`src/rtl/vec_de_csr_defs.sv`:
```
// +-----------------------------------------------------------------------+
// | vec_de_csr_defs : vector CSR types shared by decode and CSR units     |
// | Rev 1.1 - vset* opcode constants, instruction kinds and FSM states    |
// +-----------------------------------------------------------------------+
`default_nettype none

package vec_de_csr_defs;

  typedef enum logic [2:0] {
    LMUL_1 = 3'd0, LMUL_2 = 3'd1, LMUL_4 = 3'd2, LMUL_8 = 3'd3,
    LMUL_RSVD = 3'd4, LMUL_F8 = 3'd5, LMUL_F4 = 3'd6, LMUL_F2 = 3'd7
  } vlmul_e;

  typedef enum logic [2:0] {
    EW_8 = 3'd0, EW_16 = 3'd1, EW_32 = 3'd2, EW_64 = 3'd3,
    EW_128 = 3'd4, EW_256 = 3'd5, EW_512 = 3'd6, EW_1024 = 3'd7
  } vew_e;

  typedef struct packed {
    logic   vma;
    logic   vta;
    vew_e   vsew;
    vlmul_e vlmul;
  } vtype_t;

  localparam logic [6:0] OPV_OPCODE   = 7'h57;
  localparam logic [2:0] OPCFG_FUNCT3 = 3'b111;

  typedef enum logic [1:0] {
    VSETVLI  = 2'd0,
    VSETIVLI = 2'd1,
    VSETVL   = 2'd2,
    VSET_ILL = 2'd3
  } vset_kind_e;

  typedef enum logic [2:0] {
    VS_IDLE   = 3'd0,
    VS_DECODE = 3'd1,
    VS_CALC   = 3'd2,
    VS_WRITE  = 3'd3,
    VS_RESP   = 3'd4
  } vset_state_e;

endpackage

`default_nettype wire

```
`src/rtl/vec_vsetvl_unit_vlmax.sv`:
```
// +-----------------------------------------------------------------------+
// | vec_vlmax_calc : combinational VLMAX, vl clamp and vill detection     |
// | Rev 1.0                                                               |
// +-----------------------------------------------------------------------+
`default_nettype none

module vec_vlmax_calc
  import vec_de_csr_defs::*;
#(
  parameter int unsigned XLEN = 32,
  parameter int unsigned VLEN = 512
) (
  input  logic [2:0]      vsew,
  input  logic [2:0]      vlmul,
  input  logic            rsvd_nz,
  input  logic [XLEN-1:0] avl,
  input  logic            mode,
  output logic [XLEN-1:0] vl,
  output logic            vill
);

  localparam logic [XLEN-1:0] VLEN_W = XLEN'(VLEN);

  logic [2:0]      sew_sh;
  logic [XLEN-1:0] vlmax;

  // Only integer LMUL 1..8 reaches here legally, so VLEN<<3 fits any XLEN>=16.
  assign sew_sh = {1'b0, vsew[1:0]} + 3'd3;
  assign vlmax  = (VLEN_W << vlmul[1:0]) >> sew_sh;
  assign vill   = (vsew > EW_64) | vlmul[2] | rsvd_nz;

  always_comb begin
    vl = '0;
    if (!vill) begin
      if (mode)            vl = vlmax;
      else if (avl < vlmax) vl = avl;
      else                 vl = vlmax;
    end
  end

endmodule

`default_nettype wire

```
`src/rtl/vec_vsetvl_unit.sv`:
```
// +-----------------------------------------------------------------------+
// | vec_vsetvl_unit : executes vsetvli / vsetivli / vsetvl                 |
// | Rev 1.0                                                               |
// +-----------------------------------------------------------------------+
`default_nettype none

module vec_vsetvl_unit
  import vec_de_csr_defs::*;
#(
  parameter int unsigned XLEN = 32,
  parameter int unsigned VLEN = 512
) (
  input  logic            clk,
  input  logic            n_rst,
  input  logic [XLEN-1:0] inst_i,
  input  logic [XLEN-1:0] rs1_i,
  input  logic [XLEN-1:0] rs2_i,
  input  logic            inst_valid_i,
  output logic            inst_ready_o,
  input  logic [XLEN-1:0] cur_vl_i,
  output logic [XLEN-1:0] vtype_o,
  output logic [XLEN-1:0] vl_o,
  output logic            csrwr_en,
  output logic            resp_valid_o,
  input  logic            resp_ready_i,
  output logic [XLEN-1:0] rd_data_o,
  output logic [4:0]      rd_addr_o,
  output logic            illegal_o
);

  vset_state_e     state_q, state_d;
  vset_kind_e      kind_q, kind_d, dec_kind;
  logic [XLEN-1:0] inst_q, inst_d, rs1_q, rs1_d, rs2_q, rs2_d;
  logic [XLEN-1:0] vtype_q, vtype_d, vl_q, vl_d, rd_data_q, rd_data_d;
  logic            illegal_q, illegal_d;

  logic [XLEN-1:0] src_vtype, calc_avl, calc_vl;
  logic            calc_mode, calc_vill, rs1_zero, rd_zero;
  vtype_t          vt;

  always_comb begin
    dec_kind = VSET_ILL;
    if (inst_q[6:0] == OPV_OPCODE && inst_q[14:12] == OPCFG_FUNCT3) begin
      if (!inst_q[31])                   dec_kind = VSETVLI;
      else if (inst_q[31:30] == 2'b11)   dec_kind = VSETIVLI;
      else if (inst_q[31:25] == 7'h40)   dec_kind = VSETVL;
    end
  end

  assign rs1_zero = (inst_q[19:15] == 5'd0);
  assign rd_zero  = (inst_q[11:7] == 5'd0);

  // AVL source and clamp mode; the x0 shortcuts only exist for the register-AVL forms.
  always_comb begin
    src_vtype = XLEN'(inst_q[30:20]);
    calc_avl  = rs1_q;
    calc_mode = 1'b0;
    case (kind_q)
      VSETIVLI: begin
        src_vtype = XLEN'(inst_q[29:20]);
        calc_avl  = XLEN'(inst_q[19:15]);
      end
      VSETVL:  src_vtype = rs2_q;
      default: src_vtype = XLEN'(inst_q[30:20]);
    endcase
    if (kind_q != VSETIVLI && rs1_zero) begin
      if (!rd_zero) calc_mode = 1'b1;
      else          calc_avl  = cur_vl_i;
    end
  end

  assign vt = vtype_t'(src_vtype[7:0]);

  vec_vlmax_calc #(
    .XLEN (XLEN),
    .VLEN (VLEN)
  ) u_vlmax (
    .vsew    (vt.vsew),
    .vlmul   (vt.vlmul),
    .rsvd_nz (|src_vtype[XLEN-1:8]),
    .avl     (calc_avl),
    .mode    (calc_mode),
    .vl      (calc_vl),
    .vill    (calc_vill)
  );

  always_comb begin
    state_d   = state_q;
    kind_d    = kind_q;
    inst_d    = inst_q;
    rs1_d     = rs1_q;
    rs2_d     = rs2_q;
    vtype_d   = vtype_q;
    vl_d      = vl_q;
    rd_data_d = rd_data_q;
    illegal_d = illegal_q;
    case (state_q)
      VS_IDLE: begin
        if (inst_valid_i) begin
          inst_d  = inst_i;
          rs1_d   = rs1_i;
          rs2_d   = rs2_i;
          state_d = VS_DECODE;
        end
      end
      VS_DECODE: begin
        kind_d = dec_kind;
        if (dec_kind == VSET_ILL) begin
          illegal_d = 1'b1;
          rd_data_d = '0;
          state_d   = VS_RESP;
        end else begin
          illegal_d = 1'b0;
          state_d   = VS_CALC;
        end
      end
      VS_CALC: begin
        vtype_d   = calc_vill ? {1'b1, {(XLEN-1){1'b0}}} : {{(XLEN-8){1'b0}}, vt};
        vl_d      = calc_vl;
        rd_data_d = calc_vl;
        state_d   = VS_WRITE;
      end
      VS_WRITE: state_d = VS_RESP;
      VS_RESP:  if (resp_ready_i) state_d = VS_IDLE;
      default:  state_d = VS_IDLE;
    endcase
  end

  always_ff @(posedge clk or negedge n_rst) begin
    if (!n_rst) begin
      state_q   <= VS_IDLE;
      kind_q    <= VSET_ILL;
      inst_q    <= '0;
      rs1_q     <= '0;
      rs2_q     <= '0;
      vtype_q   <= '0;
      vl_q      <= '0;
      rd_data_q <= '0;
      illegal_q <= 1'b0;
    end else begin
      state_q   <= state_d;
      kind_q    <= kind_d;
      inst_q    <= inst_d;
      rs1_q     <= rs1_d;
      rs2_q     <= rs2_d;
      vtype_q   <= vtype_d;
      vl_q      <= vl_d;
      rd_data_q <= rd_data_d;
      illegal_q <= illegal_d;
    end
  end

  assign inst_ready_o = (state_q == VS_IDLE);
  assign csrwr_en     = (state_q == VS_WRITE);
  assign resp_valid_o = (state_q == VS_RESP);
  assign vtype_o      = vtype_q;
  assign vl_o         = vl_q;
  assign rd_data_o    = rd_data_q;
  assign rd_addr_o    = inst_q[11:7];
  assign illegal_o    = illegal_q;

endmodule

`default_nettype wire

```
`config.mk`:
```
export PLATFORM = asap7
export DESIGN_NAME = vec_vsetvl_unit
export DESIGN_NICKNAME = d
export VERILOG_FILES = /design/src/rtl/vec_de_csr_defs.sv /design/src/rtl/vec_vsetvl_unit_vlmax.sv /design/src/rtl/vec_vsetvl_unit.sv
export SDC_FILE = /design/constraint.sdc
export NUM_CORES = 1
export LEC_CHECK = 0
export BUFFER_PORTS_ARGS = -buffer_cell BUFx2_ASAP7_75t_R
export CORE_MARGIN = 1
export CORE_UTILIZATION = 55
export CORNER = TC
export DETAILED_ROUTE_END_ITERATION = 8
export PLACE_DENSITY = 0.82
export SLEW_MARGIN = 20
export SYNTH_ARGS = -nofsm -noshare
export SYNTH_HDL_FRONTEND = slang
export SYNTH_SLANG_ARGS = --single-unit
```
`constraint.sdc`:
```
# times in ps, capacitances in fF
create_clock -name clk -period 1165 [get_ports clk]
set_input_delay 349.5 -clock clk [delete_from_list [all_inputs] [get_ports clk]]
set_output_delay 349.5 -clock clk [all_outputs]
set_load 0.5 [all_outputs]
```
# Yosys cells after proc, flatten, opt, wreduce, memory -nomap -nowiden
# Index checks and enable logic that the tools add are counted.
# word_totals
register_bits	198
word_cells	62
# classes
n_addsub	1
n_lt_le_gt_ge	2
n_eq_ne	15
shift	2
muxes	21
bitwise	2
n_reduce_logical	10
# ops
op	count
2-to-1 mux 32 bit	8
case mux 32 bit (2 select lines)	2
less-than comparator 32 bit	1
<< shifter 10 x 2 -> 32 bit (first input constant)	1
right shift 32 x 3 -> 32 bit	1
OR reduction 24 bit	1
case mux 3 bit (5 select lines)	1
== test 7 bit (second input constant)	2
zero test 5 bit	2
2-to-1 mux 3 bit	3
== test 2 bit (second input constant)	3
== test 3 x 2 -> 1 bit (second input constant)	2
== test 3 bit (second input constant)	2
2-to-1 mux 2 bit	3
AND reduction 2 bit	3
2-to-1 mux 1 bit	4
inequality test 2 x 1 -> 1 bit (second input constant)	2
inequality test 2 bit (second input constant)	2
adder 2 x 2 -> 3 bit (second input constant)	1
== test 3 x 1 -> 1 bit (second input constant)	1
> comparator 3 x 2 -> 1 bit (second input constant)	1
zero test 3 bit	1
== test 2 x 1 -> 1 bit (second input constant)	1
logical AND 1 bit	2
2 further kinds	3

# Logic depth before layout (Yosys ltp)
# depth
depth_word	9
depth_mapped	12

# By module
# From an unflattened synthesis, not the netlist that was laid out.
# unflattened
hier_cells	918
hier_area_um2	132.911
# modules_own_cells
mod	n_inst	cells_each	area_per_inst_um2
vec_vsetvl_unit	1	819	123.507
vec_vlmax_calc	1	99	9.404

# Least setup slack after synthesis
# OpenSTA, ideal clock, no wires.
# synth_path
path_kind	input -> register
start	input cur_vl_i[20]
end	register rd_data_q[0] (netlist: rd_data_o[0])
setup_ps	19.5
arrival_time_ps	632.0
path_slack_ps	513.5
cell_stages	9
path_cell_list	OR4x1 -> OR5x1 -> OR4x1 -> AND3x1 -> INVx1 -> AND4x1 -> BUFx2 -> AND4x1 -> AO21x1
# synth_between
elab_chain_cells	7
# synth_rtl
element	line_no	text
from (decl)	vec_vsetvl_unit.sv:20	input logic [XLEN-1:0] cur_vl_i,
2-to-1 mux 32 bit	vec_vsetvl_unit.sv:67	if (!rd_zero) calc_mode = 1'b1;
2-to-1 mux 32 bit	vec_vsetvl_unit.sv:66	if (kind_q != VSETIVLI && rs1_zero) begin
less-than comparator 32 bit	vec_vsetvl_unit_vlmax.sv:36	else if (avl < vlmax) vl = avl;
2-to-1 mux 32 bit	vec_vsetvl_unit_vlmax.sv:36	
2-to-1 mux 32 bit	vec_vsetvl_unit_vlmax.sv:35	if (mode) vl = vlmax;
2-to-1 mux 32 bit	vec_vsetvl_unit_vlmax.sv:34	if (!vill) begin
case mux 32 bit (2 select lines)	vec_vsetvl_unit.sv:97	case (state_q)
to (signal assigned)	vec_vsetvl_unit.sv:148	rd_data_q <= rd_data_d;
to (decl)	vec_vsetvl_unit.sv:34	logic [XLEN-1:0] vtype_q, vtype_d, vl_q, vl_d, rd_data_q, rd_data_d;
# Every way passes these cells.
# A chain may end at the register's enable or synchronous reset.

# Final worst setup path
# layout_path
start	input cur_vl_i[20]
end	register vl_q[6] (netlist: vl_o[6])
# layout_between
elab_chain_cells	6
# layout_rtl
element	line_no	text
2-to-1 mux 32 bit	vec_vsetvl_unit.sv:67	
2-to-1 mux 32 bit	vec_vsetvl_unit.sv:66	
less-than comparator 32 bit	vec_vsetvl_unit_vlmax.sv:36	
2-to-1 mux 32 bit	vec_vsetvl_unit_vlmax.sv:36	
2-to-1 mux 32 bit	vec_vsetvl_unit_vlmax.sv:35	
2-to-1 mux 32 bit	vec_vsetvl_unit_vlmax.sv:34	
to (signal assigned)	vec_vsetvl_unit.sv:147	vl_q <= vl_d;
to (decl)	vec_vsetvl_unit.sv:34	
# Every way passes these cells.

==> results.md <==
* Status: complete, no violations
* Seq/Total Area, Yosys at 49.2%
* Postcts setup bufs at 0
* DR iter-0 viols at 190
* Die height at 15.4 um
* Cell at the slowest stage of the critical path: AND4x1
* RSZ-0062 raised after global routing: no
* Relative slew slack at 39.1%
* Max cap viols at 0
* Most common cell in the netlist: DFFASRHQNx1
* #FFs+latches synth at 129
* DP Cell Count at 1,062
* Synth Flop Type: DFFASRHQNx1
* Initial Util at 56.1%
* Wirelength per Cell at 1.83 um
* Delay-heaviest family, CP: simple AND/OR/NAND/NOR gates
* Clock buffer depth at 2
* Synth top cells by count: DFFASRHQNx1, AO21x1, NOR2x1
* Largest net degree at the start of global routing at 193
* R2r startpoint: kind_q[0]
* Cts hold-fix bufs at 0
* M4 routed wirelength at 243 um
* Cells along the critical path: BUFx2 > OR4x1 > OR5x1 > OR4x1 > AND3x1 > INVx1 > AND4x1 > OR2x2 > OAI21x1 > OR3x1
* Site row count at 49
* Share of cells above drive strength 1 at 24.3%
* Setup WS post-layout at 547 ps
* Antenna-violating nets left at 0
* Clock Latency Late Sink at 83 ps
* Vias in the first global route at 6,667
* GRT Total Usage at 10.3%
* Area of the core at 177 um2
* Max Fclk at 1620 MHz
* Vias/cell at 6.44
* Startpoint Class: primary input
* Hold path start: vtype_o[7]
* Placed wire-length estimate at 1.55 mm
* Pwr dens at 4710 nW/um2
* Share of the synthesized area in the top cell type at 49.2%
* Clock transition at path regs at 15 ps
* H-tree Lvls at 4
* Setup Skew at 4.96 ps
* Global-route wire length before repair at 3.19 mm
* Number of setup violations in the final report at 0
* Crit share post-route at 53.1%
* Final GP Congestion at 0.568
* Die width at 15.4 um
* Slew Viols, Final at 0
* IO Port Bufs at 167
* M2 Wirelength at 689 um
* Delay of the slowest critical-path stage at 79 ps
* Drt drc at 0
* FFs w/ async S/R, synth at 100%
* # diodes at 0
* Detailed-route via count at 7,062
* DRT Wirelength at 2.01 mm
* Post-layout net count at 1,117
* CTS root buffer: BUFx4
* Setup TNS Final at 0 ps
* Max FO, Critical Path at 17
* IO Count at 237
* Post-CTS sizing at 0
* Area Growth Syn to Fin at 22.2%
* GRT Residual Overflow at 0
* Syn Area/Cell at 0.141 um2
* Min Tclk post-route at 618 ps
* Leading area contributor after synthesis: DFFASRHQNx1
* Cts bufs inserted at 17
* Die area at 238 um2
* First-pass DRT Iterations at 4
* WP data required at 1234 ps
* Hold crit path type: reg -> reg
* CP Class: in -> reg
* Top cells by area, synth: DFFASRHQNx1, AO21x1, NOR2x1
* CP Capture Type: flip-flop
* Count of cell types in the netlist at 41
* Sink Count at 129
* CP Data Arrival Time at 687 ps
* Cell Area, Synth at 99.3 um2
* Synth warn at 1
* Worst vdd ir at 1.30 mV
* CTS tree: built
* Final Hold Vio Count at 0
* M3 WL at 911 um
* CP dominant cell by count: OR4x1
* DP Worst Slack at 471 ps
* Hold WS at 57.3 ps
* Least-Margin Pin Slew at 195 ps
* LEAKAGE at 80.7 nW
* Non-Filler Instances at 1,096
* CP Launch Point: cur_vl_i[20]
* Post-Syn Instances at 705
* Critical path buffer and inverter count at 2
## area by class of cell
| type | count | area [um2] |
|---|---|---|
| clock buffers | 22 | 4.36 |
| flip-flops and latches | 129 | 48.9 |
| multi-input cells | 408 | 39.7 |
| well taps | 98 | 2.86 |
| fillers | 960 | 55.8 |
| inverters | 60 | 2.70 |
| repair buffers | 171 | 13.4 |
| clock inverters | 10 | 0.860 |
| tie cells | 198 | 8.66 |
## state kept, by name (all words and copies together) (netlist names)
register / cells
illegal_o: 1
inst_q: 32
kind_q: 2
rd_data_o: 10
rs1_q: 32
rs2_q: 32
state_q: 3
vl_o: 10
vtype_o: 7
## final timing paths
kind	end	slack (ps)	depth (start not counted)
max	vl_o[6]	547	10
min	vtype_o[7]	57	1
max reg2reg	rd_data_o[8]	639	9
min reg2reg	vtype_o[7]	57	1
max in group asynchronous	kind_q[1]	660	2
min in group asynchronous	rs1_q[30]	292	1
## stage by stage
stage	total power [mW]	cell area [um2]	utilization [%]
after global placement	0.430	115	65.1
after global routing	0.592	121	68.5
after detailed placement	0.432	115	65.1
final	0.572	121	68.5
after floorplan	0.408	108	-
after CTS	0.568	121	68.0
## cells in the final DEF (no fill, tap or decap), drive strengths merged, types with 2 or more instances in the layout
master and count:
OAI22 2, MAJ 3, AO211 2, BUF 193, NAND2 16, INV 70, AND3 20, OA211 5
XNOR2 3, NOR2 105, TIEHI 129, AND4 23, DFFASRHQN 129, AO21 120, OR4 9, AO32 9
OR3 22, AND2 5, OR2 6, OAI21 18, OA21 8, AO221 3, OR5 3, NOR3 2
AND5 7, TIELO 69, AO22 3, AOI21 9, AOI211 2
## report_power, final
part	switching [mW]	total [mW]	leakage, nW	internal (mW)
Sequential	0.0424	0.229	21.6	0.187
Clock	0.0555	0.136	7.49	0.0810
Combinational	0.100	0.206	51.6	0.106
## kinds of logic after synthesis
kind of cell             after synthesis  synth area share, %
flip-flops                           129                 49.2
buffers and inverters                166                 10.7
XOR/XNOR                               4                0.646
AND/OR/NAND/NOR                      218                 20.4
adder cells (fa/ha/maj)                3                0.396
other                                  2               0.0881
AO/OA/AOI/OAI                        183                 18.6
## layer usage
layer,part of all wire [%],track usage (%)
M2,34,22.8
M3,45,18.3
M4,12,4.71
M5,8.1,5.71
M6,0,0
M7,0,0
## worst register-to-register path, stage delays in order (launching register included)
cell         delay [ps]
DFFASRHQNx1         122
INVx3                41
AND2x4               38
OR4x1                69
OAI21x1              29
XNOR2x2              40
OR4x1                45
AO221x2              63
AO32x1               43
AOI21x1              14
(Power assumes the default switching activity.)
